### config.mk
export PLATFORM = asap7
export DESIGN_NAME = pc_channel_fifo
export DESIGN_NICKNAME = d
export VERILOG_FILES = /design/src/rtl/pc_channel_fifo.sv
export SDC_FILE = /design/constraint.sdc
export NUM_CORES = 1
export LEC_CHECK = 0
export BUFFER_PORTS_ARGS = -buffer_cell BUFx3_ASAP7_75t_R
export CORE_MARGIN = 1
export CORE_UTILIZATION = 25
export CORNER = BC
export CTS_CLUSTER_SIZE = 10
export DETAILED_ROUTE_END_ITERATION = 12
export GPL_TIMING_DRIVEN = 0
export PLACE_DENSITY_LB_ADDON = 0.15
export SLEW_MARGIN = 20
export SYNTH_ARGS = -nofsm -noshare
export SYNTH_HDL_FRONTEND = slang
export SYNTH_SLANG_ARGS = --single-unit
export TNS_END_PERCENT = 5
### constraint.sdc
# times in ps, capacitances in fF
create_clock -name clock -period 270 [get_ports clock]
set_clock_uncertainty 15 [all_clocks]
set_input_delay 40.5 -clock clock [delete_from_list [all_inputs] [get_ports clock]]
set_output_delay 40.5 -clock clock [all_outputs]
set_load 1 [all_outputs]
### src/rtl/pc_channel_fifo.sv
//============================================================================
// Module      : pc_channel_fifo
// Description : Buffered valid/ready channel between the 4-bit producer and
//               the consumer. Holds up to DEPTH words in order and presents
//               the head word combinationally (fall-through read).
//               Occupancy is tracked by a three-state machine
//               (EMPTY / PARTIAL / FULL); every flag decodes from that state.
// Optional    : `define PC_CHANNEL_ERR_EN adds the sticky overflow/underflow
//               outputs. The data path is identical with or without it.
// Ports       : clock      - system clock, rising edge
//               reset      - asynchronous assert, active-low
//               in_valid   - producer presents in_data
//               in_ready   - channel accepts a word (= !full)
//               in_data    - producer word
//               out_valid  - head word valid (= !empty)
//               out_ready  - consumer takes out_data this cycle
//               out_data   - head-of-queue word
//               count      - number of stored words
//               full/empty - occupancy flags
//               overflow   - (ERR_EN) sticky: in_valid seen while full
//               underflow  - (ERR_EN) sticky: out_ready seen while empty
// Revision    : 1.0 - initial release
//============================================================================
`default_nettype none

module pc_channel_fifo #(
  parameter int WIDTH = 4,
  parameter int DEPTH = 4   // power of 2, at least 2
) (
  input  logic                       clock,
  input  logic                       reset,
  input  logic                       in_valid,
  output logic                       in_ready,
  input  logic [WIDTH-1:0]           in_data,
  output logic                       out_valid,
  input  logic                       out_ready,
  output logic [WIDTH-1:0]           out_data,
  output logic [$clog2(DEPTH+1)-1:0] count,
  output logic                       full,
  output logic                       empty
`ifdef PC_CHANNEL_ERR_EN
  ,
  output logic                       overflow,
  output logic                       underflow
`endif
);

  localparam int PW = $clog2(DEPTH);
  localparam int CW = $clog2(DEPTH + 1);

  localparam logic [1:0] S_EMPTY   = 2'd0;
  localparam logic [1:0] S_PARTIAL = 2'd1;
  localparam logic [1:0] S_FULL    = 2'd2;

  localparam logic [CW-1:0] C_ONE      = CW'(1);
  localparam logic [CW-1:0] C_DEPTH_M1 = CW'(DEPTH - 1);

  logic [1:0]       state_q, state_d;
  logic [PW-1:0]    wr_ptr_q, rd_ptr_q;
  logic [CW-1:0]    count_q, count_d;
  logic [WIDTH-1:0] mem_q [DEPTH];

  logic w_push, w_pop;

  // Flags come straight from the registered state.
  assign empty     = (state_q == S_EMPTY);
  assign full      = (state_q == S_FULL);
  assign in_ready  = ~full;
  assign out_valid = ~empty;
  assign count     = count_q;
  assign out_data  = mem_q[rd_ptr_q];

  assign w_push = in_valid & in_ready;
  assign w_pop  = out_ready & out_valid;

  always_comb begin
    state_d = state_q;
    count_d = count_q;
    if (w_push && !w_pop) begin
      count_d = count_q + C_ONE;
    end else if (w_pop && !w_push) begin
      count_d = count_q - C_ONE;
    end
    case (state_q)
      S_EMPTY: begin
        if (w_push) state_d = S_PARTIAL;
      end
      S_PARTIAL: begin
        // Simultaneous push+pop keeps occupancy, so only one-sided
        // transfers can leave PARTIAL.
        if (w_push && !w_pop && count_q == C_DEPTH_M1) begin
          state_d = S_FULL;
        end else if (w_pop && !w_push && count_q == C_ONE) begin
          state_d = S_EMPTY;
        end
      end
      S_FULL: begin
        if (w_pop) state_d = S_PARTIAL;
      end
      default: state_d = S_EMPTY;
    endcase
  end

  always_ff @(posedge clock or negedge reset) begin
    if (!reset) begin
      state_q  <= S_EMPTY;
      count_q  <= '0;
      wr_ptr_q <= '0;
      rd_ptr_q <= '0;
    end else begin
      state_q <= state_d;
      count_q <= count_d;
      if (w_push) wr_ptr_q <= wr_ptr_q + PW'(1);
      if (w_pop)  rd_ptr_q <= rd_ptr_q + PW'(1);
    end
  end

  // Storage is cleared on reset so out_data reads 0 before the first push.
  always_ff @(posedge clock or negedge reset) begin
    if (!reset) begin
      for (int i = 0; i < DEPTH; i++) begin
        mem_q[i] <= '0;
      end
    end else if (w_push) begin
      mem_q[wr_ptr_q] <= in_data;
    end
  end

`ifdef PC_CHANNEL_ERR_EN
  logic overflow_q, underflow_q;

  always_ff @(posedge clock or negedge reset) begin
    if (!reset) begin
      overflow_q  <= 1'b0;
      underflow_q <= 1'b0;
    end else begin
      if (in_valid && full)   overflow_q  <= 1'b1;
      if (out_ready && empty) underflow_q <= 1'b1;
    end
  end

  assign overflow  = overflow_q;
  assign underflow = underflow_q;
`endif

endmodule

`default_nettype wire
### asap7_excerpts/config.mk
# Excerpt of asap7/config.mk
# The design's config.mk overrides what is set with ?=.
export DONT_USE_CELLS          = *x1p*_ASAP7* *xp*_ASAP7*
export DONT_USE_CELLS          += SDF* ICG*
export MIN_ROUTING_LAYER       ?= M2
export MIN_CLK_ROUTING_LAYER   ?= M4
export MAX_ROUTING_LAYER       ?= M7
### asap7_excerpts/tech.lef
# Excerpt of asap7/lef/asap7_tech_1x_201209.lef
LAYER M2
  TYPE ROUTING ;
  DIRECTION HORIZONTAL ;
  WIDTH 0.018 ;
  PITCH 0.045 0.036 ;
END M2
LAYER M3
  TYPE ROUTING ;
  DIRECTION VERTICAL ;
  PITCH 0.036 ;
  WIDTH 0.018 ;
END M3
LAYER M4
  TYPE ROUTING ;
  DIRECTION HORIZONTAL ;
  PITCH 0.048 ;
  WIDTH 0.024 ;
END M4
LAYER M5
  TYPE ROUTING ;
  DIRECTION VERTICAL ;
  PITCH 0.048 ;
  WIDTH 0.024 ;
END M5
LAYER M6
  TYPE ROUTING ;
  DIRECTION HORIZONTAL ;
  PITCH 0.064 ;
  WIDTH 0.032 ;
END M6
LAYER M7
  TYPE ROUTING ;
  DIRECTION VERTICAL ;
  PITCH 0.064 ;
  WIDTH 0.032 ;
  TYPE ROUTING ;
  DIRECTION VERTICAL ;
END M7
# Excerpt of asap7/lef/asap7sc7p5t_28_R_1x_220121a.lef
SITE asap7sc7p5t
  CLASS CORE ;
  SIZE 0.054 BY 0.270 ;
END asap7sc7p5t
### asap7_excerpts/setRC.tcl
# Excerpt of asap7/setRC.tcl
# kohm/um and fF/um, for estimates until the routed wires are extracted.
set_layer_rc -layer M2 -resistance 4.62311E-02 -capacitance 1.84542E-01
set_layer_rc -layer M3 -resistance 3.63251E-02 -capacitance 1.53955E-01
set_layer_rc -layer M4 -resistance 2.03083E-02 -capacitance 1.89434E-01
set_layer_rc -layer M5 -resistance 1.93005E-02 -capacitance 1.71593E-01
set_layer_rc -layer M6 -resistance 1.18619E-02 -capacitance 1.76146E-01
set_layer_rc -layer M7 -resistance 1.25311E-02 -capacitance 1.47030E-01
set_wire_rc -signal -resistance 3.23151E-02 -capacitance 1.73323E-01
set_wire_rc -clock -resistance 5.13971E-02 -capacitance 1.44549E-01
### asap7_excerpts/cells.lib
/* Parts of the Liberty data used for synthesis and timing (excerpt, values as in the source).
   Cells: for some kinds of gate, the type with the most total area after synthesis (run 1). It also
   covers part of the worst setup path after layout (run 1). Delay tables are given for some arcs of
   that path, cut to the rows and columns near its slews and loads. Of an arc's conditions, only
   those that set its delay on the path are kept. All files have the units and conditions of the
   first. Everything else is left out. */
/* asap7/lib/NLDM/asap7sc7p5t_AO_RVT_FF_nldm_211120.lib.gz */
library (asap7sc7p5t_AO_RVT_FF_nldm_211120) {
  delay_model : table_lookup;
  capacitive_load_unit (1,ff);
  leakage_power_unit : "1pW";
  time_unit : "1ps";
  voltage_unit : "1V";
  nom_temperature : 0;
  nom_voltage : 0.77;
  operating_conditions (PVT_0P77V_0C) {
    process : 1;
    temperature : 0;
    voltage : 0.77;
  }
  lu_table_template (delay_template_7x7_x1) {
    variable_1 : input_net_transition;
    variable_2 : total_output_net_capacitance;
  }
  cell (AO21x1_ASAP7_75t_R) {
    area : 0.08748;
    leakage_power () {
      value : 82.0151;
    }
    pin (Y) {
      direction : output;
      function : "(A1 * A2) + (B)";
      timing () {
        related_pin : "B";
        timing_sense : positive_unate;
        timing_type : combinational;
        when : "(!A1 * A2)";
        cell_fall (delay_template_7x7_x1) {
          index_1 ("5, 10");
          index_2 ("0.72, 1.44");
          values ( \
            "14.9859, 17.1689", \
            "16.1007, 18.2854" \
          );
        }
      }
    }
    pin (A1) {
      direction : input;
      capacitance : 0.620008;
    }
    pin (A2) {
      direction : input;
      capacitance : 0.634173;
    }
    pin (B) {
      direction : input;
      capacitance : 0.634463;
    }
  }
}
/* asap7/lib/NLDM/asap7sc7p5t_INVBUF_RVT_FF_nldm_220122.lib.gz */
library (asap7sc7p5t_INVBUF_RVT_FF_nldm_211120) {
  lu_table_template (delay_template_7x7_x1) {
    variable_1 : input_net_transition;
    variable_2 : total_output_net_capacitance;
  }
  cell (BUFx3_ASAP7_75t_R) {
    area : 0.08748;
    pin (Y) {
      direction : output;
      function : "A";
      timing () {
        related_pin : "A";
        timing_sense : positive_unate;
        timing_type : combinational;
        cell_fall (delay_template_7x7_x1) {
          index_1 ("5, 10, 20, 40, 80");
          index_2 ("1.44, 2.88, 5.76, 11.52");
          values ( \
            "12.1753, 13.7857, 16.5021, 21.2998", \
            "13.7892, 15.4008, 18.1104, 22.91", \
            "16.8735, 18.4813, 21.196, 26.0084", \
            "21.4569, 23.1935, 26.0286, 30.9357", \
            "27.9178, 29.7985, 32.795, 37.8172" \
          );
        }
      }
    }
    pin (A) {
      direction : input;
      capacitance : 0.693513;
    }
  }
}
/* asap7/lib/NLDM/asap7sc7p5t_OA_RVT_FF_nldm_211120.lib.gz */
library (asap7sc7p5t_OA_RVT_FF_nldm_211120) {
  lu_table_template (delay_template_7x7_x1) {
    variable_1 : input_net_transition;
    variable_2 : total_output_net_capacitance;
  }
  cell (OA211x2_ASAP7_75t_R) {
    area : 0.11664;
    leakage_power () {
      value : 109.87;
    }
    pin (Y) {
      direction : output;
      function : "(A1 * B * C) + (A2 * B * C)";
      timing () {
        related_pin : "A2";
        timing_sense : positive_unate;
        timing_type : combinational;
        cell_fall (delay_template_7x7_x1) {
          index_1 ("5, 10, 20, 40");
          index_2 ("1.44, 2.88");
          values ( \
            "22.2619, 25.0591", \
            "23.5575, 26.3436", \
            "26.6167, 29.4031", \
            "32.2548, 35.0184" \
          );
        }
      }
    }
    pin (A1) {
      direction : input;
      capacitance : 0.541166;
    }
    pin (A2) {
      direction : input;
      capacitance : 0.570419;
    }
    pin (B) {
      direction : input;
      capacitance : 0.437017;
    }
    pin (C) {
      direction : input;
      capacitance : 0.447261;
    }
  }
}
/* asap7/lib/NLDM/asap7sc7p5t_SIMPLE_RVT_FF_nldm_211120.lib.gz */
library (asap7sc7p5t_SIMPLE_RVT_FF_nldm_250407) {
  cell (AND3x1_ASAP7_75t_R) {
    area : 0.08748;
    cell_leakage_power : 64.4823;
    leakage_power () {
      value : 64.4823;
    }
    pin (Y) {
      direction : output;
      function : "(A * B * C)";
    }
    pin (A) {
      direction : input;
      capacitance : 0.653322;
    }
    pin (B) {
      direction : input;
      capacitance : 0.612447;
    }
    pin (C) {
      direction : input;
      capacitance : 0.645417;
    }
  }
}
/* asap7/lib/NLDM/asap7sc7p5t_SEQ_RVT_FF_nldm_220123.lib */
library (asap7sc7p5t_SEQ_RVT_FF_nldm_220123) {
  lu_table_template (delay_template_7x7) {
    variable_1 : input_net_transition;
    variable_2 : total_output_net_capacitance;
  }
  cell (DFFASRHQNx1_ASAP7_75t_R) {
    area : 0.37908;
    leakage_power () {
      value : 190.671;
    }
    pin (QN) {
      direction : output;
      function : "IQN";
      timing () {
        related_pin : "CLK";
        timing_sense : non_unate;
        timing_type : rising_edge;
        cell_fall (delay_template_7x7) {
          index_1 ("20, 40, 80");
          index_2 ("0.72, 1.44");
          values ( \
            "40.8568, 44.7739", \
            "45.0069, 48.9207", \
            "50.5199, 54.4289" \
          );
        }
      }
    }
    pin (CLK) {
      direction : input;
      capacitance : 0.503152;
    }
    pin (D) {
      direction : input;
      capacitance : 0.623429;
    }
    pin (RESETN) {
      direction : input;
      capacitance : 0.802909;
    }
    pin (SETN) {
      direction : input;
      capacitance : 1.16446;
    }
    ff (IQN,IQNN) {
      clear : "!SETN";
      clocked_on : "CLK";
      next_state : "!D";
      preset : "!RESETN";
    }
  }
}
======== Yosys cells after proc, flatten, opt, wreduce, memory -nomap -nowiden ========
Cells that the tools add are included.
cells by class
  add/subtract/negate cells ............... 4
  $mul .................................... 0
  div/mod/pow operators ................... 0
  $lt $le $gt $ge ......................... 3
  equality and inequality tests ........... 7
  shift-type cells ........................ 0
  mux-type cells .......................... 13
  bitwise operators ....................... 6
  reduce and logical (&&, ||, !) cells .... 10
operators by type and width
  operator               number
  $bwmux W16             1
  $mux W4                3
  $bmux W4 S2            1
  $demux W4 S2           1
  $mux W2                4
  $ge A3 B3 Y1 const B   2
  $mux W3                2
  $not A2 Y3             2
  $pmux W2 S3            1
  $logic_and A1 B1 Y1    5
  $add A2 B1 Y2 const B  2
  $ne A2 B1 Y1 const B   2
  $add A3 B1 Y3 const B  1
  $eq A3 B1 Y1 const B   1
  $eq A3 B2 Y1 const B   1
  $lt A3 B1 Y1 const B   1
  $ne A3 B3 Y1 const B   1
  $reduce_and A3 Y1      1
  $sub A3 B1 Y3 const B  1
  $and A1 B1 Y1          2
  $eq A2 B1 Y1 const B   1
  $eq A2 B2 Y1 const B   1
  $logic_not A1 Y1       2
  $logic_not A2 Y1       1
  other kinds (2)        3
storage, ports and cells
  register bits ........................... 25
  latch bits .............................. 0
  RAM bits ................................ 0
  memory bits (read-only) ................. 0
  output and inout port bits .............. 11
  logic and storage cells ................. 51
  memories ................................ 0

======== Logic depth before layout (Yosys ltp) ========
Gate-level depths: netlist (run 1).
  word-level depth ........................ 9
  mapped depth ............................ 5

======== Worst setup path after synthesis (run 1) ========
Ideal clock, no wire load.
  path kind ............................... register -> output
  start point ............................. register rd_ptr_q[1]
  end point ............................... output port out_data[0]
  data arrival time ....................... 122.7 ps
  required time ........................... 214.5 ps
  setup slack ............................. 91.8 ps
  cell stages (with the launch flop) ...... 5
  buffers on the path ..................... 2
  cell sequence ........................... DFFASRHQNx1 -> BUFx2 -> BUFx3 -> OA211x2 -> AO21x1
on the way
  longest elaborated chain between the ends .. 4
ends and longest elaborated chain
  element                                     RTL line  text
  start: declaration                          59        logic [PW-1:0] wr_ptr_q, rd_ptr_q;
  start signal: assignment                    114       if (w_pop) rd_ptr_q <= rd_ptr_q + PW'(1);
  $not A2 Y3 (implied by the code)            71        assign out_data = mem_q[rd_ptr_q];
  $bmux W4 S2                                 71
  $mux W4 (implied by the code) (2 in a row)  71
  end: declaration                            37        output logic [WIDTH-1:0] out_data,
Every way passes these cells. The select of a mux whose other input is x is not followed.

======== Worst setup path after layout (run 1) ========
  start point ............................. register rd_ptr_q[1]
  end point ............................... output port out_data[1]
Same word-level chain as after synthesis.

======== The excerpt's cells in the synthesized netlist (run 1) ========
instances and area
  cell type                      number  area (um^2)
  DFFASRHQNx1                    25      9.477
  AO21x1                         18      1.575
  AND3x1                         17      1.487
  OA211x2                        9       1.050
  BUFx3                          1       0.087
  types not in the excerpt (17)  74      6.648
  all cells                      144     20.325

======== Cell delays on the worst setup path of the routed design (run 1) ========
Extracted parasitics: loads include the wires, and delays are computed at the effective capacitance, not at the whole load.
launch
  path kind ............................... register -> output
  clock arrival at the launching flip-flop .. 36.0 ps
arcs
  cell type    timing arc  edge in and out  wire delay to the input (ps)  input transition (ps)  fanout  output load (fF)  cell delay (ps)
  DFFASRHQNx1  CLK->QN     rise->fall       0.0                           29.1                   1       0.68              42.5
  BUFx2        A->Y        fall->fall       0.1                           13.8                   8       9.90              26.1
  BUFx3        A->Y        fall->fall       1.3                           30.2                   10      8.17              25.0
  OA211x2      A2->Y       fall->fall       1.6                           19.1                   1       0.84              25.2
  AO21x1       B->Y        fall->fall       0.1                           9.6                    1       0.80              16.2
  BUFx3        A->Y        fall->fall       0.1                           8.3                    1       1.12              12.9
at the end point
  data arrival time ....................... 187.1 ps
  required time ........................... 214.5 ps
  setup slack ............................. 27.4 ps

==> results of run 1 <==
[sequential cells by signal (all words and copies together) (netlist names)]
signal	cells
count	3
mem_q	16
rd_ptr_q	2
state_q	2
wr_ptr_q	2
[kinds of logic (layout without fill, tap and decap cells)]
group | after synthesis | after routing | share of synthesized area
DFF | 25 | 25 | 0.4663
xor gates and xnor gates | 8 | 8 | 0.06528
AOI/OAI and AO/OA | 42 | 42 | 0.2102
other | 1 | 25 | 0.002152
and+or+nand+nor | 35 | 35 | 0.1650
buffers and inverters | 33 | 58 | 0.09110
[worst reg2reg max path: stages (launching register included)]
cell         delay [ps]
DFFASRHQNx1          69
INVx3                15
OA211x2              25
BUFx6f               16
NAND2x1              18
OA21x2               21
[cell type report]
| type | instances | area [µm²] | share of cell area |
|---|---|---|---|
| Tie cell | 25 | 1.094 | 0.04281 |
| Sequential cell | 25 | 9.477 | 0.3710 |
| Clock buffer | 4 | 0.4520 | 0.01769 |
| Tap cell | 66 | 1.925 | 0.07534 |
| Buffer | 5 | 0.5249 | 0.02055 |
| Timing Repair Buffer | 21 | 1.793 | 0.07021 |
| Multi-Input combinational cell | 85 | 8.952 | 0.3505 |
| Inverter | 28 | 1.327 | 0.05194 |
[how the worst max path moves through the flow]
stage	endpoint	slack, ps	depth (start not counted)
floorplan	out_data[0]	92	4
CTS	out_data[2]	26	5
global route	out_data[1]	21	5
detailed placement	out_data[2]	71	5
global placement	out_data[2]	72	5
finish	out_data[1]	27	5
[cell usage in the layout, fill, tap and decap left out, drive strengths merged]
| cell | netlist | layout |
|---|---|---|
| NOR2 | 4 | 4 |
| AOI22 | 1 | 1 |
| OA33 | 1 | 1 |
| AO21 | 25 | 25 |
| DFFASRHQN | 25 | 25 |
| NAND2 | 12 | 12 |
| BUF | 5 | 30 |
| XNOR2 | 8 | 8 |
| AND3 | 17 | 17 |
| OA211 | 9 | 9 |
| OA21 | 4 | 4 |
| TIEHI | 1 | 25 |
| AND2 | 2 | 2 |
| INV | 28 | 28 |
| AO32 | 2 | 2 |
[routing by layer]
| layer | track usage | vias to the layer above | part of all wire |
|---|---|---|---|
| M7 | 0 | - | 0 |
| M6 | 0 | 0 | 0 |
| M5 | 0.01877 | 0 | 0.049 |
| M4 | 0.007556 | 18 | 0.041 |
| M3 | 0.07466 | 54 | 0.46 |
| M2 | 0.09708 | 768 | 0.45 |
| M1 | - | 542 | - |
[per-stage QoR]
| step | power (W) | hold slack [ps] |
|---|---|---|
| after detailed placement | 0.0007120 | 30.21 |
| after global routing | 0.0008198 | 1.209 |
| final | 0.0007879 | 1.898 |
| after CTS | 0.0007951 | 1.306 |
| after floorplan | 0.0006186 | 8.597 |
| after global placement | 0.0007114 | 30.26 |
[power by group through the flow]
stage / logic (W) / registers, W / clock network [W]
3_5_place_dp: 0.000422 / 0.000290 / 0
4_1_cts: 0.000425 / 0.000285 / 0.0000853
3_3_place_gp: 0.000422 / 0.000289 / 0
6_report: 0.000421 / 0.000284 / 0.0000833
2_1_floorplan: 0.000337 / 0.000281 / 0
5_1_grt: 0.000443 / 0.000289 / 0.0000881
==> results.json, run 1 <==
{
  "maxSlewViolCount": 0,
  "diodes": 0,
  "dp_hpwl_um": 292.6,
  "grt_pass1_vias": 1298,
  "numCtsBuffers": 3,
  "avgSynthCellArea_um2": 0.1411,
  "htreeDepth": 1,
  "yosysMostFrequentCell": "DFFASRHQNx1",
  "cts_sinks": 25,
  "fillerInstances": 424,
  "dpl_worst_slack_ps": 71.21,
  "rsz0062_at_grt": "false",
  "fin_cells": 259,
  "wl_m3_um": 178,
  "die_area_um2": 121.4,
  "synth_cell_types": 22,
  "path_max_fanout": 10,
  "clock_path_buffers": 2,
  "r2r_end": "mem_q[5]$_DFFE_PN0P_",
  "reg2reg_from": "state_q[0]$_DFFE_PN0P_",
  "ys_top_cells_by_count": "25 x DFFASRHQNx1, 23 x INVx1, 18 x AO21x1",
  "insertion_delay_ps": 37,
  "area_growth_pct": 25.68,
  "crit_top_cell": "BUFx3",
  "critPathTopFamily": "buffers and inverters",
  "syn_area_um2": 20.33,
  "wl_um": 391,
  "path_clk_slew_ps": 33,
  "place_area_um2": 24.87,
  "nets": 202,
  "status": "completed",
  "yosys_warnings": 1,
  "p_comb_frac": 0.534,
  "hold_class": "in -> reg",
  "ant_nets": 0,
  "num_rows": 33,
  "ys_seq_elements": 25,
  "min_period_ps": 242.6,
  "timing.slew.headroom": 0.7902,
  "dp_cells": 252,
  "worstRegToRegCells": 5,
  "clock_power_share": 0.106,
  "p_per_area_nw_per_um2": 30840,
  "cp_slowest_cell": "DFFASRHQNx1",
  "yosys.area.top_type_share": 0.4663,
  "cts_resized": 0,
  "finalSetupViolCount": 0,
  "drtIter0Drc": 37,
  "cts_tree": "done",
  "hold_start": "in_data[1]",
  "grtUsageTotal": 0.04035,
  "io_pins": 19,
  "internal_power_w": 0.0005050,
  "cp_data_required_time_ps": 215,
  "power_switching_w": 0.0002829,
  "crit_chain": "BUFx2 -> BUFx3 -> OA211x2 -> AO21x1 -> BUFx3",
  "vias": 1382,
  "sw_frac_of_total": 0.3590,
  "setup.worst_path.start_class": "flip-flop",
  "final_util": 0.3198,
  "end_kind": "primary output",
  "vias_per_cell": 5.336,
  "grt_max_degree": 24,
  "async_reset_ff_frac": 1.000,
  "drc": 0,
  "critical-path-max-stage-delay_ps": 43,
  "min_to": "mem_q[5]$_DFFE_PN0P_",
  "port_buffers": 18,
  "seqPwrFrac": 0.360,
  "worst_slew_pin_slew_ps": 67.13,
  "ys_top_cells_by_area": "DFFASRHQNx1 47%, AO21x1 7.7%, AND3x1 7.3%",
  "wl_m2_um": 176,
  "holdPathStages": 2,
  "m4WireLength_um": 16,
  "root_buffer": "BUFx2",
  "cts_hold_buf": 3,
  "finalHoldViolations": 0,
  "fin_setup_tns_ps": 0,
  "synth_top_cell_by_area": "DFFASRHQNx1",
  "worst_slack_ps": 27.39,
  "p_leak_nw": 12.54,
  "fp.dieH_um": 11.02,
  "post-cts-setup-buffer-count": 0,
  "final_cell_area_um2": 25.54,
  "grt.overflow.total": 0,
  "drive_gt1_frac": 0.3420,
  "wl_per_cell_um": 1.510,
  "irDropWorstVdd_mv": 5.572,
  "core_um2": 79.87,
  "fp.dieW_um": 11.02,
  "synth_ff_type": "DFFASRHQNx1",
  "fmax_mhz": 4122,
  "arrival_ps": 187,
  "grt_pass1_wl_um": 629,
  "reg2reg_setup_slack_ps": 83,
  "fin_crit_sh": 0.8985,
  "crit_buf_inv": 3,
  "cap_violations": 0,
  "drt_first_pass_iters": 2,
  "syn-instance-count": 144,
  "setup.worst_path.start": "rd_ptr_q[1]$_DFFE_PN0P_",
  "gp_congestion": 0.5194,
  "ys_seq_area_frac": 0.4663,
  "initial_utilization": 0.2545,
  "worstSetupPathType": "reg -> out"
}
No activity file was read; power rests on OpenSTA's default activity.
==> run 2, diff against run 1 <==
==> constraint.sdc (replaced) <==
# times in ps, capacitances in fF
create_clock -name clock -period 235 [get_ports clock]
set_clock_uncertainty 15 [all_clocks]
set_input_delay 35.25 -clock clock [delete_from_list [all_inputs] [get_ports clock]]
set_output_delay 35.25 -clock clock [all_outputs]
set_load 1 [all_outputs]
==> results.json, run 2 (synthesis results as in run 1) <==
{
  "status": "completed",
  "gp_congestion": 0.5194,
  "largest_reg_flops": 16,
  "fp.dieH_um": 11.02,
  "place_area_um2": 24.87,
  "drive_gt1_frac": 0.3454,
  "grt_pass1_wl_um": 632,
  "grt.overflow.total": 0,
  "fp.dieW_um": 11.02,
  "cp_data_required_time_ps": 185,
  "finalSetupViolCount": 0,
  "regMostFlops": "mem_q",
  "numCtsBuffers": 3,
  "fin_crit_sh": 0.9512,
  "cap_violations": 0,
  "irDropWorstVdd_mv": 6.067,
  "area_growth_pct": 26.18,
  "root_buffer": "BUFx2",
  "drtIter0Drc": 44,
  "fmax_mhz": 4474,
  "p_per_area_nw_per_um2": 35480,
  "clock_path_buffers": 2,
  "drc": 0,
  "num_rows": 33,
  "worst_slack_ps": 11.47,
  "grt_max_degree": 26,
  "grtUsageTotal": 0.04059,
  "end_kind": "primary output",
  "dpl_worst_slack_ps": 41.46,
  "initial_utilization": 0.2545,
  "io_pins": 19,
  "cts_tree": "done",
  "arrival_ps": 173,
  "finalHoldViolations": 0,
  "final_util": 0.3211,
  "rsz0062_at_grt": "false",
  "ant_nets": 0,
  "maxSlewViolCount": 0,
  "core_um2": 79.87,
  "path_max_fanout": 17,
  "worstSetupPathType": "reg -> out",
  "wl_um": 385,
  "min_period_ps": 223.5,
  "nets": 203,
  "port_buffers": 18,
  "vias": 1373,
  "final_cell_area_um2": 25.65,
  "drt_first_pass_iters": 4,
  "diodes": 0,
  "vias_per_cell": 5.281,
  "p_leak_nw": 12.62,
  "fin_setup_tns_ps": 0,
  "path_clk_slew_ps": 33,
  "hold_class": "in -> reg",
  "worst_slew_pin_slew_ps": 81.80,
  "setup.worst_path.start_class": "flip-flop",
  "htreeDepth": 1,
  "insertion_delay_ps": 38,
  "grt_pass1_vias": 1304,
  "cts_sinks": 25,
  "wl_per_cell_um": 1.481,
  "timing.slew.headroom": 0.7444,
  "die_area_um2": 121.4,
  "final_cell_mix": "25 x DFFASRHQNx1, 25 x TIEHIx1, 23 x INVx1, 21 x BUFx3, 18 x AO21x1",
  "dp_hpwl_um": 292.6
}
run 2: cell count changes in the layout (fill, tap and decap cells not counted):
cell / delta
BUFx3: +2
BUFx2: -1
run 2: path summary, 6_finish.rpt:
kind	endpoint	start	slack, ps	depth (start not counted)
max	out_data[1]	rd_ptr_q[1]$_DFFE_PN0P_	11	5
min	mem_q[6]$_DFFE_PN0P_	in_data[2]	2	3
max reg2reg	mem_q[5]$_DFFE_PN0P_	state_q[0]$_DFFE_PN0P_	48	5
min reg2reg	count[2]$_DFFE_PN0P_	count[2]$_DFFE_PN0P_	30	1
max in group asynchronous	count[2]$_DFFE_PN0P_	reset	172	3
min in group asynchronous	mem_q[13]$_DFFE_PN0P_	reset	11	3
run 2: through the flow:
| step | power, W | instances | hold WS, ps |
|---|---|---|---|
| 2_1_floorplan | 0.0007107 | 168 | 3.347 |
| 3_3_place_gp | 0.0008174 | 252 | 27.25 |
| 3_5_place_dp | 0.0008181 | 252 | 27.29 |
| 4_1_cts | 0.0009150 | 259 | 1.426 |
| 5_1_grt | 0.0009491 | 260 | 2.136 |
| 6_report | 0.0009099 | 260 | 2.478 |
run 2: final cells by class:
class                           instances  area [µm²]
Inverter                               28       1.327
Tap cell                               66       1.925
Buffer                                  4      0.4520
Sequential cell                        25       9.477
Clock buffer                            4      0.4520
Tie cell                               25       1.094
Multi-Input combinational cell         85       8.952
Fill cell                             427       54.22
Timing Repair Buffer                   23       1.968
run 2: repair_timing:
item                       in CTS  in global routing
hold endpoints to repair       26                  0
setup endpoints to repair       4                  4
setup buffers                   0                  2
resized for setup               1                  0
hold buffers                    3                  0
run 2: per-layer routing:
layer	wire, µm	share of wire	up-vias	global-route usage
M7	0	0	-	0
M2	178	0.46	753	0.09889
M3	169	0.44	59	0.07313
M5	20	0.052	0	0.02014
M1	-	-	544	-
M4	17	0.044	17	0.007556
M6	0	0	0	0
run 2: power by group:
group | total, W | internal (W) | switching (W)
Sequential | 0.000322 | 0.000265 | 0.0000572
Combinational | 0.000492 | 0.000274 | 0.000218
Clock | 0.0000957 | 0.0000464 | 0.0000493
Total | 0.000910 | 0.000586 | 0.000324
run 2: critical path: stages (launching register included):
cell         delay (ps)
DFFASRHQNx1          43
BUFx3                26
NAND2x1               8
OA211x2              26
AO21x1               16
BUFx3                13
==> run 3, diff against run 2 <==
--- a/config.mk
+++ b/config.mk
@@ -11,7 +11,6 @@
 export CORNER = BC
 export CTS_CLUSTER_SIZE = 10
 export DETAILED_ROUTE_END_ITERATION = 12
-export GPL_TIMING_DRIVEN = 0
 export PLACE_DENSITY_LB_ADDON = 0.15
 export SLEW_MARGIN = 20
 export SYNTH_ARGS = -nofsm -noshare
==> results.json, run 3 (synthesis results as in run 1) <==
{
  "clock_path_buffers": 2,
  "timing.slew.headroom": 0.7358,
  "reg2reg_setup_slack_ps": 50,
  "dp_hpwl_um": 300.5,
  "fmax_mhz": 4459,
  "regArea_um2": 9.477,
  "final_cell_mix": "25 x DFFASRHQNx1, 25 x TIEHIx1, 23 x INVx1, 22 x BUFx3, 18 x AO21x1",
  "drive_gt1_frac": 0.3385,
  "drc": 0,
  "nets": 201,
  "port_buffers": 18,
  "ant_nets": 0,
  "wl_per_cell_um": 1.527,
  "dp_cells": 249,
  "status": "completed",
  "drtIter0Drc": 38,
  "regMostFlops": "mem_q",
  "fin_setup_tns_ps": 0,
  "p_per_area_nw_per_um2": 35760,
  "path_max_fanout": 17,
  "worstSetupPathType": "reg -> out",
  "grt.overflow.total": 0,
  "finalHoldViolations": 0,
  "path_clk_slew_ps": 35,
  "wl_um": 394,
  "die_area_um2": 121.4,
  "largest_reg_flops": 16,
  "rsz0062_at_grt": "false",
  "cp_data_required_time_ps": 185,
  "end_kind": "primary output",
  "r2r_end": "count[2]$_DFFE_PN0P_",
  "holdPathStages": 3,
  "arrival_ps": 174,
  "final_util": 0.3176,
  "area_growth_pct": 24.82,
  "grtUsageTotal": 0.04029,
  "grt_pass1_wl_um": 633,
  "fp.dieW_um": 11.02,
  "reg2reg_from": "state_q[0]$_DFFE_PN0P_",
  "min_period_ps": 224.3,
  "irDropWorstVdd_mv": 4.803,
  "vias": 1407,
  "initial_utilization": 0.2545,
  "setup.worst_path.start_class": "flip-flop",
  "fp.dieH_um": 11.02,
  "min_to": "mem_q[14]$_DFFE_PN0P_",
  "maxSlewViolCount": 0,
  "cts_sinks": 25,
  "num_rows": 33,
  "insertion_delay_ps": 38,
  "vias_per_cell": 5.453,
  "finalSetupViolCount": 0,
  "drt_first_pass_iters": 3,
  "fillerInstances": 378,
  "worstRegToRegCells": 4,
  "htreeDepth": 1,
  "root_buffer": "BUFx2",
  "core_um2": 79.87,
  "fin_crit_sh": 0.9544,
  "cts_tree": "done",
  "numCtsBuffers": 3,
  "worst_slew_pin_slew_ps": 84.53,
  "cap_violations": 0,
  "io_pins": 19,
  "multi_input_area_um2": 8.952,
  "grt_pass1_vias": 1345,
  "p_leak_nw": 12.37,
  "hold_class": "in -> reg",
  "hold_start": "in_data[2]",
  "gp_congestion": 0.5263,
  "grt_max_degree": 26,
  "fin_cells": 258,
  "diodes": 0
}
run 3: cell count changes in the layout (fill, tap and decap cells not counted), sizes merged:
cell | previous run | this run
BUF | 31 | 29
run 3: per-stage QoR:
step	total power, W	area (µm²)	hold slack (ps)	setup slack (ps)
floorplan	0.0007107	21.37	3.347	60.84
global placement	0.0008051	24.52	27.68	52.74
detailed placement	0.0008065	24.52	27.65	51.06
CTS	0.0009049	25.19	0.6821	3.303
global route	0.0009436	25.37	0.8491	5.597
finish	0.0009073	25.37	2.063	10.71
run 3: report_power, final:
group	leakage, nW	switching (W)	internal (W)
Sequential	2.88	0.0000564	0.000265
Combinational	9.13	0.000221	0.000267
Clock	0.359	0.0000513	0.0000464
Total	12.4	0.000329	0.000578
run 3: per-layer routing:
metal | wire length, µm | GRT usage
M5 | 13 | 0.01706
M3 | 185 | 0.07694
M4 | 18 | 0.007884
M7 | 0 | 0
M2 | 177 | 0.09520
M6 | 0 | 0
run 3: how the worst max path moves through the flow:
stage                                  startpoint              endpoint  slack, ps  depth (start not counted)
after floorplan            state_q[0]$_DFFE_PN0P_  mem_q[0]$_DFFE_PN0P_         61                          5
after global placement    rd_ptr_q[0]$_DFFE_PN0P_           out_data[0]         53                          4
after detailed placement  rd_ptr_q[0]$_DFFE_PN0P_           out_data[0]         51                          4
after CTS                 rd_ptr_q[0]$_DFFE_PN0P_           out_data[0]          3                          4
after global routing      rd_ptr_q[1]$_DFFE_PN0P_           out_data[0]          6                          5
final                     rd_ptr_q[1]$_DFFE_PN0P_           out_data[1]         11                          5
run 3: area by class of cell:
| cell class | count | area share |
|---|---|---|
| multi-input cells | 85 | 0.3529 |
| inverters | 28 | 0.05230 |
| tie cells | 25 | 0.04310 |
| flip-flops and latches | 25 | 0.3736 |
| repair buffers | 25 | 0.08448 |
| well taps | 66 | 0.07586 |
| clock buffers | 4 | 0.01782 |
run 3: what timing repair did:
item / CTS / global route
setup endpoints to repair: 0 / 3
resized for setup: 0 / 0
endpoints found under the hold margin: 26 / 0
hold buffers: 3 / 0
setup buffers: 0 / 2
run 3: worst max-delay path, cell delays in order (launching register included):
cell and delay, ps:
DFFASRHQNx1 43, BUFx3 27, NAND2x1 9, OA211x2 26
AO21x1 17, BUFx3 13
